## src/rtl/arc4_pkg.sv

```systemverilog
// arc4_pkg: shared PRGA state encoding, byte width and default printable-range bounds.
package arc4_pkg;

    localparam int unsigned BYTE_W = 8;

    localparam logic [BYTE_W-1:0] CHK_LO_DEF = 8'h20;
    localparam logic [BYTE_W-1:0] CHK_HI_DEF = 8'h7E;

    typedef enum logic [2:0] {
        IDLE,
        RD_LEN,
        RD_SI,
        RD_SJ,
        WR_SWAP,
        RD_KS,
        WR_PT,
        DONE
    } prga_state_t;

    function automatic logic in_range(input logic [BYTE_W-1:0] b,
                                      input logic [BYTE_W-1:0] lo,
                                      input logic [BYTE_W-1:0] hi);
        return (b >= lo) && (b <= hi);
    endfunction

endpackage

```

## src/rtl/pt_range_chk.sv

```systemverilog
// pt_range_chk: flags plaintext bytes outside [CHK_LO,CHK_HI]; sticky fail cleared on run start.
module pt_range_chk
    import arc4_pkg::*;
#(
    parameter logic [BYTE_W-1:0] CHK_LO = CHK_LO_DEF,
    parameter logic [BYTE_W-1:0] CHK_HI = CHK_HI_DEF
) (
    input  logic              clk,
    input  logic              rst_n,
    input  logic              i_clr,
    input  logic              i_vld,
    input  logic [BYTE_W-1:0] i_byte,
    output logic              o_bad_c,
    output logic              o_fail
);

    logic r_fail;

    assign o_bad_c = i_vld && !in_range(i_byte, CHK_LO, CHK_HI);

    always_ff @(posedge clk or negedge rst_n) begin
        if (!rst_n) begin
            r_fail <= 1'b0;
        end else if (i_clr) begin
            r_fail <= 1'b0;
        end else if (o_bad_c) begin
            r_fail <= 1'b1;
        end
    end

    assign o_fail = r_fail;

endmodule

```

## src/rtl/prga_check.sv

```systemverilog
// prga_check: RC4 PRGA decrypt of ct RAM into pt RAM using S RAM, with printable-range verdict.
// Build option: define PRGA_EARLY_ABORT_EN to stop after writing the first out-of-range byte.
module prga_check
    import arc4_pkg::*;
#(
    parameter int unsigned       CT_AW  = 8,
    parameter logic [BYTE_W-1:0] CHK_LO = CHK_LO_DEF,
    parameter logic [BYTE_W-1:0] CHK_HI = CHK_HI_DEF
) (
    input  logic              clk,
    input  logic              rst_n,
    input  logic              en,
    output logic              rdy,
    output logic              ok,
    output logic [BYTE_W-1:0] s_addr,
    input  logic [BYTE_W-1:0] s_rddata,
    output logic [BYTE_W-1:0] s_wrdata,
    output logic              s_wren,
    output logic [CT_AW-1:0]  ct_addr,
    input  logic [BYTE_W-1:0] ct_rddata,
    output logic [CT_AW-1:0]  pt_addr,
    output logic [BYTE_W-1:0] pt_wrdata,
    output logic              pt_wren
);

`ifdef PRGA_EARLY_ABORT_EN
    localparam bit ABORT_EN = 1'b1;
`else
    localparam bit ABORT_EN = 1'b0;
`endif

    prga_state_t       r_state, w_state_nxt;
    logic              r_ph, w_ph_nxt;
    logic [BYTE_W-1:0] r_i, w_i_nxt, r_j, w_j_nxt, r_k, w_k_nxt, r_len, w_len_nxt;
    logic [BYTE_W-1:0] r_si, w_si_nxt, r_sj, w_sj_nxt;
    logic              r_rdy, w_rdy_nxt, r_ok, w_ok_nxt;
    logic [BYTE_W-1:0] r_s_addr, w_s_addr_nxt, r_s_wrdata, w_s_wrdata_nxt;
    logic              r_s_wren, w_s_wren_nxt, r_pt_wren, w_pt_wren_nxt;
    logic [CT_AW-1:0]  r_ct_addr, w_ct_addr_nxt, r_pt_addr, w_pt_addr_nxt;
    logic [BYTE_W-1:0] r_pt_wrdata, w_pt_wrdata_nxt;
    logic [BYTE_W-1:0] w_i_inc;
    logic              w_clr, w_chk_vld, w_bad_c, w_fail, w_abort_c;

    // Only pt[1..L] are judged; pt[0] carries the length.
    assign w_chk_vld = (r_state == WR_PT) && (r_k != '0);
    assign w_abort_c = ABORT_EN && w_bad_c;
    assign w_i_inc   = r_i + BYTE_W'(1);

    pt_range_chk #(
        .CHK_LO (CHK_LO),
        .CHK_HI (CHK_HI)
    ) u_range (
        .clk     (clk),
        .rst_n   (rst_n),
        .i_clr   (w_clr),
        .i_vld   (w_chk_vld),
        .i_byte  (r_pt_wrdata),
        .o_bad_c (w_bad_c),
        .o_fail  (w_fail)
    );

    // Each state names what is on the RAM buses or returning from them; reads land one cycle
    // after the address is driven, so address-wait cycles are the ph=0 half of a state.
    always_comb begin
        w_state_nxt     = r_state;
        w_ph_nxt        = r_ph;
        w_i_nxt         = r_i;
        w_j_nxt         = r_j;
        w_k_nxt         = r_k;
        w_len_nxt       = r_len;
        w_si_nxt        = r_si;
        w_sj_nxt        = r_sj;
        w_rdy_nxt       = r_rdy;
        w_ok_nxt        = r_ok;
        w_s_addr_nxt    = r_s_addr;
        w_s_wrdata_nxt  = r_s_wrdata;
        w_s_wren_nxt    = 1'b0;
        w_ct_addr_nxt   = r_ct_addr;
        w_pt_addr_nxt   = r_pt_addr;
        w_pt_wrdata_nxt = r_pt_wrdata;
        w_pt_wren_nxt   = 1'b0;
        w_clr           = 1'b0;

        case (r_state)
            IDLE: begin
                if (en) begin
                    w_state_nxt = RD_LEN;
                    w_rdy_nxt   = 1'b0;
                    w_ok_nxt    = 1'b0;
                    w_i_nxt     = '0;
                    w_j_nxt     = '0;
                    w_k_nxt     = '0;
                    w_ph_nxt    = 1'b0;
                    w_clr       = 1'b1;
                end
            end
            RD_LEN: begin
                w_len_nxt       = ct_rddata;
                w_pt_addr_nxt   = '0;
                w_pt_wrdata_nxt = ct_rddata;
                w_pt_wren_nxt   = 1'b1;
                w_i_nxt         = w_i_inc;
                w_s_addr_nxt    = w_i_inc;
                w_state_nxt     = WR_PT;
            end
            RD_SI: begin
                w_si_nxt     = s_rddata;
                w_j_nxt      = r_j + s_rddata;
                w_s_addr_nxt = r_j + s_rddata;
                w_ph_nxt     = 1'b0;
                w_state_nxt  = RD_SJ;
            end
            RD_SJ: begin
                if (!r_ph) begin
                    w_ph_nxt = 1'b1;
                end else begin
                    w_sj_nxt       = s_rddata;
                    w_s_wren_nxt   = 1'b1;
                    w_s_addr_nxt   = r_i;
                    w_s_wrdata_nxt = s_rddata;
                    w_ph_nxt       = 1'b0;
                    w_state_nxt    = WR_SWAP;
                end
            end
            WR_SWAP: begin
                if (!r_ph) begin
                    w_s_wren_nxt   = 1'b1;
                    w_s_addr_nxt   = r_j;
                    w_s_wrdata_nxt = r_si;
                    w_ph_nxt       = 1'b1;
                end else begin
                    w_s_addr_nxt = r_si + r_sj;
                    w_ph_nxt     = 1'b0;
                    w_state_nxt  = RD_KS;
                end
            end
            RD_KS: begin
                if (!r_ph) begin
                    w_ph_nxt = 1'b1;
                end else begin
                    w_pt_wren_nxt   = 1'b1;
                    w_pt_addr_nxt   = CT_AW'(r_k);
                    w_pt_wrdata_nxt = ct_rddata ^ s_rddata;
                    w_i_nxt         = w_i_inc;
                    w_s_addr_nxt    = w_i_inc;
                    w_ph_nxt        = 1'b0;
                    w_state_nxt     = WR_PT;
                end
            end
            WR_PT: begin
                if ((r_k == r_len) || w_abort_c) begin
                    w_s_addr_nxt  = '0;
                    w_ct_addr_nxt = '0;
                    w_pt_addr_nxt = '0;
                    w_state_nxt   = DONE;
                end else begin
                    w_k_nxt       = r_k + BYTE_W'(1);
                    w_ct_addr_nxt = CT_AW'(r_k + BYTE_W'(1));
                    w_state_nxt   = RD_SI;
                end
            end
            DONE: begin
                w_rdy_nxt   = 1'b1;
                w_ok_nxt    = !w_fail;
                w_state_nxt = IDLE;
            end
            default: begin
                w_state_nxt = IDLE;
            end
        endcase
    end

    always_ff @(posedge clk or negedge rst_n) begin
        if (!rst_n) begin
            r_state     <= IDLE;
            r_ph        <= 1'b0;
            r_i         <= '0;
            r_j         <= '0;
            r_k         <= '0;
            r_len       <= '0;
            r_si        <= '0;
            r_sj        <= '0;
            r_rdy       <= 1'b1;
            r_ok        <= 1'b0;
            r_s_addr    <= '0;
            r_s_wrdata  <= '0;
            r_s_wren    <= 1'b0;
            r_ct_addr   <= '0;
            r_pt_addr   <= '0;
            r_pt_wrdata <= '0;
            r_pt_wren   <= 1'b0;
        end else begin
            r_state     <= w_state_nxt;
            r_ph        <= w_ph_nxt;
            r_i         <= w_i_nxt;
            r_j         <= w_j_nxt;
            r_k         <= w_k_nxt;
            r_len       <= w_len_nxt;
            r_si        <= w_si_nxt;
            r_sj        <= w_sj_nxt;
            r_rdy       <= w_rdy_nxt;
            r_ok        <= w_ok_nxt;
            r_s_addr    <= w_s_addr_nxt;
            r_s_wrdata  <= w_s_wrdata_nxt;
            r_s_wren    <= w_s_wren_nxt;
            r_ct_addr   <= w_ct_addr_nxt;
            r_pt_addr   <= w_pt_addr_nxt;
            r_pt_wrdata <= w_pt_wrdata_nxt;
            r_pt_wren   <= w_pt_wren_nxt;
        end
    end

    assign rdy       = r_rdy;
    assign ok        = r_ok;
    assign s_addr    = r_s_addr;
    assign s_wrdata  = r_s_wrdata;
    assign s_wren    = r_s_wren;
    assign ct_addr   = r_ct_addr;
    assign pt_addr   = r_pt_addr;
    assign pt_wrdata = r_pt_wrdata;
    assign pt_wren   = r_pt_wren;

endmodule

```

## config.mk

```make
export PLATFORM = ihp-sg13g2
export DESIGN_NAME = prga_check
export DESIGN_NICKNAME = d
export VERILOG_FILES = /design/src/rtl/arc4_pkg.sv /design/src/rtl/pt_range_chk.sv /design/src/rtl/prga_check.sv
export SDC_FILE = /design/constraint.sdc
export NUM_CORES = 1
export LEC_CHECK = 0
export ABC_CLOCK_PERIOD_IN_PS = 3700
export BUFFER_PORTS_ARGS = -buffer_cell sg13g2_buf_1
export CAP_MARGIN = 20
export CORE_ASPECT_RATIO = 1.75
export CORE_UTILIZATION = 50
export DETAILED_ROUTE_END_ITERATION = 8
export GPL_TIMING_DRIVEN = 0
export HOLD_SLACK_MARGIN = 0.02
export MAX_ROUTING_LAYER = Metal4
export PLACE_DENSITY = 0.71
export SLEW_MARGIN = 20
export SYNTH_ARGS = -nofsm -noshare
export SYNTH_HDL_FRONTEND = slang
export SYNTH_SLANG_ARGS = --single-unit
```

## constraint.sdc

```tcl
create_clock -name clk -period 3.7 [get_ports clk]
set_clock_uncertainty 0.15 [all_clocks]
set_input_delay 0.555 -clock clk [delete_from_list [all_inputs] [get_ports clk]]
set_output_delay 0.555 -clock clk [all_outputs]
set_load 0.05 [all_outputs]
```

==> results of run 1 <==
==> metal layers <==
metal | vias up | global-route usage (%) | routed length (µm)
Metal1 | 2423 | - | -
Metal2 | 2311 | 26.7 | 11500
Metal3 | 233 | 11.9 | 7820
Metal4 | 0 | 0.666 | 1740
Metal5 | - | - | 0
==> layout by cell type (no fill, tap or decap), drive strengths merged <==
cell and count:
buf 172, dfrbpq 97, o21ai 79, nand2 65, inv 41, mux2 40
a21oi 34, nor2 32, xor2 29, xnor2 22, a21o 22, nor3 19
and2 16, nand3 16, nand2b 12, or2 11, a221oi 9, a22oi 7
nor4 7, and4 4, and3 4, nor2b 3, nand4 3, nand3b 1
or3 1
==> final timing paths <==
| check | startpoint | to | slack, ns | cells after the start |
|---|---|---|---|---|
| max in group asynchronous | rst_n | pt_addr[2] | 2.11 | 5 |
| setup reg to reg | r_k[0] | s_addr[7] | 1.26 | 9 |
| hold reg to reg | s_addr[5] | s_addr[5] | 0.13 | 2 |
| setup / recovery | r_k[0] | s_addr[7] | 1.26 | 9 |
| min in group asynchronous | rst_n | r_state[1] | 0.65 | 3 |
| hold / removal | s_addr[5] | s_addr[5] | 0.13 | 2 |
==> stage by stage <==
stage                     hold slack [ns]  cells  power (mW)  utilization (%)  setup WS (ns)
after detailed placement            0.127    714        4.04             54.5           1.23
final                               0.129    746        5.04             58.7           1.26
after CTS                           0.135    746        5.05             58.7           1.23
after floorplan                     0.120    618        3.52                -           1.87
after global placement              0.120    675        3.94             53.1          0.411
after global routing                0.152    746        5.30             58.7           1.07
==> logic make-up (layout without fill, tap and decap cells) <==
| kind of cell | count (synthesis) | in the layout | share of synthesized area (%) |
|---|---|---|---|
| AOI/OAI and AO/OA | 151 | 151 | 15.0 |
| xor gates and xnor gates | 51 | 51 | 7.36 |
| buffers and inverters | 85 | 213 | 6.66 |
| DFF | 97 | 97 | 47.2 |
| muxes | 40 | 40 | 7.25 |
| and+or+nand+nor | 194 | 194 | 16.5 |
==> critical path, cell delays in order (launching register included) <==
cell	delay, ns
dfrbpq_1	0.22
buf_16	0.09
buf_1	0.18
xor2_1	0.13
nor4_2	0.17
nand4_1	0.27
a221oi_1	0.57
nand3_1	0.17
nor4_1	0.27
a22oi_1	0.10
==> power groups by stage <==
stage	logic, mW	clock network, mW	registers, mW
after global placement	1.79	0	2.15
after detailed placement	1.89	0	2.15
after global routing	2.08	1.05	2.17
after CTS	1.90	1.01	2.14
final	1.91	0.992	2.14
after floorplan	1.15	0	2.36
==> final cells by class <==
cell class / instances / area, µm² / area share, %
buffer: 59 / 528 / 4.56
multi-input combinational: 436 / 4640 / 40.0
clock inverter: 15 / 81.6 / 0.705
sequential: 97 / 4750 / 41.0
timing repair buffer: 96 / 697 / 6.01
clock buffer: 17 / 749 / 6.47
inverter: 26 / 142 / 1.22
==> sequential cells by signal (all words and copies together) (netlist names), 3 cells and up <==
name and count:
ct_addr 8, pt_addr 8, pt_wrdata 8, r_i 8, r_j 8, r_k 8
r_len 8, r_si 8, r_sj 8, r_state 3, s_addr 8, s_wrdata 8
==> results.json, run 1 <==
{
  "synth_common_cells": "97 x dfrbpq_1, 79 x o21ai_1, 65 x nand2_1, 50 x buf_1, 38 x mux2_1",
  "numClockSinks": 97,
  "hold_violations": 0,
  "ctsHoldBuffers": 0,
  "placed_area_mm2": 0.0108,
  "wl_um": 21000,
  "critical_path_arrival_ns": 2.46,
  "grt_setup_unrepaired": "false",
  "synth_top_area_share_pct": 47.2,
  "dieWidth_um": 142,
  "die-area_mm2": 0.0317,
  "power_density_mw_per_mm2": 435,
  "path_max_fanout": 8,
  "htreeDepth": 4,
  "antennaDiodeCount": 0,
  "finalCritPeriodShare_pct": 66.1,
  "syn_inst": 618,
  "clock_latency_ns": 0.30,
  "worst_ir_drop_vdd_mv": 4.96,
  "antenna_left": 0,
  "maxCapViolCount": 0,
  "row_count": 49,
  "clkSlewWorstSetupHoldPaths_ns": 0.03,
  "leakagePower_nw": 578,
  "avgSynthCellArea_um2": 16.3,
  "pwr-share-seq_pct": 42.5,
  "ios": 63,
  "coreArea_mm2": 0.0197,
  "synth_cell_type_count": 30,
  "die_h_um": 223,
  "yosys.area.top_type": "dfrbpq_1",
  "synthFlopType": "dfrbpq_1",
  "io_buffers": 57,
  "clkPwrFrac_pct": 19.7,
  "routedWlPerCell_um": 28.2,
  "grt_pass1_vias": 4771,
  "drt_iter0_drc": 405,
  "period_needed_ns": 2.44,
  "endpoint_kind": "flop",
  "fmax_mhz": 409,
  "drive_gt1_share_pct": 3.89,
  "vias_per_cell": 6.66,
  "hpwl_um": 16700,
  "violations": "fanout limit",
  "fillers": 1056,
  "synth_area_leaders": "dfrbpq_1 47%, o21ai_1 7.1%, mux2_1 6.9%",
  "syn2layout_area_growth_pct": 15.2,
  "grt_max_degree": 17,
  "grt_pass1_wl_um": 32900,
  "hold_path.class": "reg -> reg",
  "yosysMostFrequentCell": "dfrbpq_1",
  "combPwrFrac_pct": 37.8,
  "cts_setup_buffers": 0,
  "synth_area_mm2": 0.0101,
  "syn_nets": 637,
  "drv_fanout": 1,
  "postLayoutCellArea_mm2": 0.0116,
  "start_util_pct": 51.0,
  "worst_pin_slew_ns": 0.584,
  "post_cts_resized": 0,
  "ys_seq_area_share_pct": 47.2,
  "cts_made_buffers": 17,
  "antenna_found_initial": 0,
  "gr-total-overflow": 0,
  "cts_tree": "built",
  "ys_ff_latch": 97,
  "vias": 4967,
  "place_congestion": 0.698,
  "setup_tns_ns": 0,
  "firstDrtPassIters": 5,
  "cell_internal_pwr_mw": 3.36,
  "critPathKind": "reg -> reg",
  "taps": 0,
  "drc_errors": 0,
  "final_nets": 752,
  "p_switching_mw": 1.68,
  "crit_required_ns": 3.72,
  "relSlewSlack_pct": 76.7,
  "setup_viol": 0,
  "yosysWarningCount": 1,
  "root_buffer": "buf_8",
  "switching_share_pct": 33.4,
  "outcome": "complete, but fails checks",
  "slew_viol_final": 0,
  "track_usage_pct": 13.0,
  "clockBufferDepth": 2,
  "start_kind": "flop"
}
Note: power is estimated with default switching activity, not from simulation.
==> run 2, diff against run 1 <==
--- a/config.mk
+++ b/config.mk
@@ -5,7 +5,7 @@
 export SDC_FILE = /design/constraint.sdc
 export NUM_CORES = 1
 export LEC_CHECK = 0
-export ABC_CLOCK_PERIOD_IN_PS = 3700
+export ABC_CLOCK_PERIOD_IN_PS = 2500
 export BUFFER_PORTS_ARGS = -buffer_cell sg13g2_buf_1
 export CAP_MARGIN = 20
 export CORE_ASPECT_RATIO = 1.75
==> constraint.sdc (replaced) <==
create_clock -name clk -period 2.5 [get_ports clk]
set_clock_uncertainty 0.15 [all_clocks]
set_input_delay 0.375 -clock clk [delete_from_list [all_inputs] [get_ports clk]]
set_output_delay 0.375 -clock clk [all_outputs]
set_load 0.05 [all_outputs]
==> run 2 against run 1 <==
Against the previous run: register-to-register slack lost 0.97 ns; maximum frequency up 10%; non-clock buffer count grew 3; critical path depth grew 3; sequential share of layout area is 0.083 points lower; clock power rose by 48%; count of clock-buffer cells in the layout is the same; total power up 48%; final area is 0.20% higher; the run still ends with fanout limit unresolved; via count grew 0.26%; critical endpoint is now r_k[6]; combinational power grew 49%; largest power group unchanged; highest routed layer unchanged; global-route usage unchanged.
==> results.json, run 2 (same netlist as run 1, synthesis figures left out) <==
{
  "outcome": "complete, but fails checks",
  "violations": "fanout limit",
  "critical_path_arrival_ns": 2.25,
  "endpoint_kind": "flop",
  "crit_chain": "buf_16 > buf_1 > xor2_1 > nor4_2 > and4_1 > buf_1 > nor2_1 > buf_2 > buf_1 > nor2_1 > a21o_1 > a21o_1",
  "ctsHoldBuffers": 0,
  "cpLargestDelayFamily": "buffers and inverters",
  "setup_viol": 0,
  "finalCritPeriodShare_pct": 88.7,
  "crit_required_ns": 2.53,
  "hold_violations": 0,
  "wl_um": 21000,
  "syn2layout_area_growth_pct": 15.4,
  "track_usage_pct": 13.0,
  "place_congestion": 0.698,
  "crit_path_frequent_cell": "buf_1",
  "place_inst": 714,
  "worst_pin_slew_ns": 0.384,
  "layout_common_cells": "148 x buf_1, 97 x dfrbpq_1, 79 x o21ai_1",
  "grt_pass1_vias": 4771,
  "antenna_left": 0,
  "coreArea_mm2": 0.0197,
  "clockBufferDepth": 2,
  "path_max_fanout": 8,
  "drv_fanout": 1,
  "antennaDiodeCount": 0,
  "final_nets": 755,
  "htreeDepth": 4,
  "hpwl_um": 16700,
  "grt_max_degree": 17,
  "numClockSinks": 97,
  "grt_pass1_wl_um": 32900,
  "final_common_cell": "buf_1",
  "vias_per_cell": 6.65,
  "fmax_mhz": 451,
  "root_buffer": "buf_8",
  "vias": 4980,
  "dieWidth_um": 142,
  "max_stage_delay_ns": 0.26,
  "clock_latency_ns": 0.30,
  "hold_path.class": "reg -> reg",
  "drive_gt1_share_pct": 4.01,
  "routedWlPerCell_um": 28.1,
  "cts_tree": "built",
  "start_util_pct": 51.0,
  "maxCapViolCount": 0,
  "drc_errors": 0,
  "leakagePower_nw": 576,
  "setup_tns_ns": 0,
  "grt_setup_unrepaired": "false",
  "layout.cells.non_filler": 749,
  "io_buffers": 57,
  "relSlewSlack_pct": 84.7,
  "cts_made_buffers": 17,
  "die-area_mm2": 0.0317,
  "drt_iter0_drc": 370,
  "power_density_mw_per_mm2": 643,
  "row_count": 49,
  "firstDrtPassIters": 5,
  "ios": 63,
  "gr-total-overflow": 0,
  "crit_buf_inv": 5,
  "taps": 0,
  "post_cts_resized": 0,
  "slew_viol_final": 0,
  "cp_slowest_cell": "nor2_1",
  "die_h_um": 223,
  "period_needed_ns": 2.22,
  "worst_ir_drop_vdd_mv": 7.35,
  "antenna_found_initial": 0,
  "clkSlewWorstSetupHoldPaths_ns": 0.03,
  "start_kind": "flop",
  "final_core_util_pct": 58.8,
  "critPathKind": "reg -> reg"
}
## run 2: cell count changes in the layout (fill, tap and decap cells not counted), sizes merged
cell / change
buf: +3
## run 2: where the power goes
| part | internal (mW) | switching (mW) |
|---|---|---|
| sequential | 2.92 | 0.253 |
| combinational | 1.09 | 1.74 |
| clock | 0.976 | 0.490 |
| total | 4.98 | 2.49 |
## run 2: what timing repair did
action	in CTS	in global routing
hold endpoints to repair	0	0
endpoints found under the setup margin	0	2
setup buffers	0	3
## run 2: cell type report
cell class	instances	area [µm²]
clock buffer	17	749
inverter	26	142
timing repair buffer	99	720
multi-input combinational	436	4640
clock inverter	15	81.6
sequential	97	4750
buffer	59	528
fill	1056	8130
## run 2: per-layer routing
| layer | vias to the layer above | wire length [µm] | global-route usage (%) |
|---|---|---|---|
| Metal1 | 2426 | - | - |
| Metal3 | 284 | 7800 | 11.9 |
| Metal5 | - | 0 | - |
| Metal2 | 2270 | 11300 | 26.7 |
| Metal4 | 0 | 1930 | 0.666 |
## run 2: final timing paths
check	startpoint	endpoint	slack [ns]	depth (start not counted)
setup / recovery	r_k[0]	r_k[6]	0.28	12
hold / removal	s_addr[5]	s_addr[5]	0.13	2
min in group asynchronous	rst_n	r_state[1]	0.46	3
max in group asynchronous	rst_n	pt_addr[2]	1.09	5
setup reg to reg	r_k[0]	r_k[6]	0.28	12
hold reg to reg	s_addr[5]	s_addr[5]	0.13	2
## run 2: metrics by stage
stage	hold WS (ns)	area (µm²)	worst slack [ns]	power (mW)
finish	0.129	11600	0.282	7.47
floorplan	0.120	10100	0.850	5.21
global placement	0.120	10500	-0.609	5.83
global route	0.112	11600	0.103	7.87
detailed placement	0.127	10800	0.0298	5.99
CTS	0.118	11600	0.0342	7.48
## run 2: worst min-delay path: stages, from the launching register on
cell	delay, ns
dfrbpq_1	0.17
nand2_1	0.03
o21ai_1	0.04
==> run 3, diff against run 2 <==
--- a/config.mk
+++ b/config.mk
@@ -5,6 +5,7 @@
 export SDC_FILE = /design/constraint.sdc
 export NUM_CORES = 1
 export LEC_CHECK = 0
+export ABC_AREA = 1
 export ABC_CLOCK_PERIOD_IN_PS = 2500
 export BUFFER_PORTS_ARGS = -buffer_cell sg13g2_buf_1
 export CAP_MARGIN = 20
@@ -14,7 +15,7 @@
 export GPL_TIMING_DRIVEN = 0
 export HOLD_SLACK_MARGIN = 0.02
 export MAX_ROUTING_LAYER = Metal4
-export PLACE_DENSITY = 0.71
+export PLACE_DENSITY = 0.72
 export SLEW_MARGIN = 20
 export SYNTH_ARGS = -nofsm -noshare
 export SYNTH_HDL_FRONTEND = slang
==> run 3 against run 2 <==
Against the previous run: the run still ends with fanout limit unresolved; final area down 6.7%; core utilization is 0.53 points higher; register-to-register slack better by 0.30 ns; cell count fell by 4.5%; sequential share of layout area up 2.9 points; count of clock-buffer cells in the layout stayed put; clock power is essentially flat; setup slack better by 0.30 ns; sequential cell count is the same.
==> results.json, run 3 <==
{
  "outcome": "complete, but fails checks",
  "violations": "fanout limit",
  "cts_made_buffers": 17,
  "place_congestion": 0.619,
  "root_buffer": "buf_8",
  "power_mw": 7.48,
  "drc_errors": 0,
  "endpoint_kind": "flop",
  "coreArea_mm2": 0.0182,
  "dieWidth_um": 138,
  "clkSlewWorstSetupHoldPaths_ns": 0.03,
  "synthFlopType": "dfrbpq_1",
  "hold_path.class": "in -> reg",
  "cts_setup_buffers": 0,
  "grt_setup_unrepaired": "false",
  "grt_max_degree": 17,
  "grt_pass1_wl_um": 30400,
  "slew_viol_final": 0,
  "start_util_pct": 51.3,
  "hold_violations": 0,
  "power_density_mw_per_mm2": 690,
  "fillers": 995,
  "yosysMostFrequentCell": "dfrbpq_1",
  "relSlewSlack_pct": 86.4,
  "yosys.area.top_type": "dfrbpq_1",
  "grt_pass1_vias": 4443,
  "htreeDepth": 4,
  "antennaDiodeCount": 0,
  "antenna_found_initial": 0,
  "die_h_um": 216,
  "worst_ir_drop_vdd_mv": 5.70,
  "maxCapViolCount": 0,
  "clock_latency_ns": 0.30,
  "final_common_cell": "dfrbpq_1",
  "clockBufferDepth": 2,
  "track_usage_pct": 13.0,
  "drv_fanout": 1,
  "vias": 4425,
  "die-area_mm2": 0.0299,
  "gr-total-overflow": 0,
  "ios": 63,
  "worst_pin_slew_ns": 0.340,
  "period_needed_ns": 1.91,
  "rrSetupSlack_ns": 0.59,
  "fmax_mhz": 523,
  "setup_tns_ns": 0,
  "ctsHoldBuffers": 0,
  "critical_path_arrival_ns": 1.94,
  "antenna_left": 0,
  "hpwl_um": 15700,
  "synth_area_leaders": "dfrbpq_1 51%, o21ai_1 8.0%, nand2_1 6.1%",
  "vias_per_cell": 6.19,
  "syn_nets": 613,
  "path_max_fanout": 8,
  "drt_iter0_drc": 267,
  "setup_viol": 0,
  "avgSynthCellArea_um2": 15.7,
  "io_buffers": 60,
  "yosysWarningCount": 1,
  "synth_top_area_share_pct": 50.8,
  "cts_tree": "built",
  "syn2layout_area_growth_pct": 15.8,
  "critPathKind": "reg -> reg",
  "wl_um": 19500,
  "numClockSinks": 97,
  "routedWlPerCell_um": 27.3,
  "final_nets": 721,
  "synth_area_mm2": 0.00936,
  "layout_common_cells": "97 x dfrbpq_1, 96 x buf_1, 94 x inv_1",
  "taps": 0,
  "finalCritPeriodShare_pct": 76.5,
  "leakagePower_nw": 525,
  "synth_common_cells": "97 x dfrbpq_1, 83 x o21ai_1, 79 x inv_1, 78 x nand2_1, 35 x nor2_1",
  "row_count": 47,
  "start_kind": "flop",
  "firstDrtPassIters": 4,
  "syn_inst": 594,
  "ys_seq_area_share_pct": 50.8,
  "post_cts_resized": 0,
  "crit_required_ns": 2.53,
  "drive_gt1_share_pct": 12.7,
  "ys_ff_latch": 97,
  "synth_cell_type_count": 32
}
[run 3: cell type report]
cell class,instances,area [µm²],share of cell area [%]
sequential,97,4750,43.9
multi-input combinational,387,3810,35.2
clock buffer,17,749,6.92
timing repair buffer,89,646,5.96
inverter,91,532,4.91
buffer,19,263,2.43
clock inverter,15,81.6,0.754
[run 3: path summary, 6_finish.rpt]
path                                   from          end  cells past startpoint
max in group asynchronous             rst_n   pt_addr[0]                      5
worst max register to register   r_state[2]  s_wrdata[7]                     12
min in group asynchronous             rst_n     r_len[5]                      2
worst max-delay path             r_state[2]  s_wrdata[7]                     12
worst min register to register    s_addr[5]    s_addr[5]                      2
worst min-delay path            s_rddata[3]      r_si[3]                      3
[run 3: per-stage QoR]
stage                     hold slack [ns]  instance area, µm²  util (%)  instances  setup WS, ns
after global routing               0.0781               10800      59.4        715         0.480
after global placement              0.120                9790      53.6        654        -0.566
after detailed placement            0.137               10000      54.8        683         0.632
after CTS                          0.0848               10800      59.4        715         0.641
final                               0.106               10800      59.4        715         0.586
after floorplan                     0.108                9360         -        594          1.03
[run 3: worst max-delay path, stage by stage, from the launching register on]
cell,delay [ns]
dfrbpq_1,0.24
inv_4,0.06
nor2_2,0.09
inv_1,0.04
nor2_1,0.08
buf_4,0.12
buf_1,0.18
nor2_1,0.10
nor3_2,0.31
buf_8,0.16
buf_1,0.15
nor2_1,0.06
a21oi_1,0.06
[run 3: routing by layer]
| layer | global-route usage, % | share of wire, % | wire [µm] | up-vias |
|---|---|---|---|---|
| Metal3 | 11.1 | 35 | 6870 | 124 |
| Metal2 | 27.3 | 57 | 11100 | 2063 |
| Metal1 | - | - | - | 2238 |
| Metal4 | 1.25 | 7.8 | 1520 | 0 |
| Metal5 | - | 0 | 0 | - |
[run 3: power breakdown]
group          total [mW]  internal (mW)  switching, mW
combinational        2.71          0.944           1.76
sequential           3.32           3.00          0.317
clock                1.45          0.975          0.475
total                7.48           4.92           2.56
[run 3: kinds of logic after synthesis]
logic type,Yosys count,synth area share (%)
and+or+nand+nor,213,20.3
AOI/OAI and AO/OA,129,13.0
buffers and inverters,110,8.50
DFF,97,50.8
xor gates and xnor gates,34,5.28
muxes,11,2.13
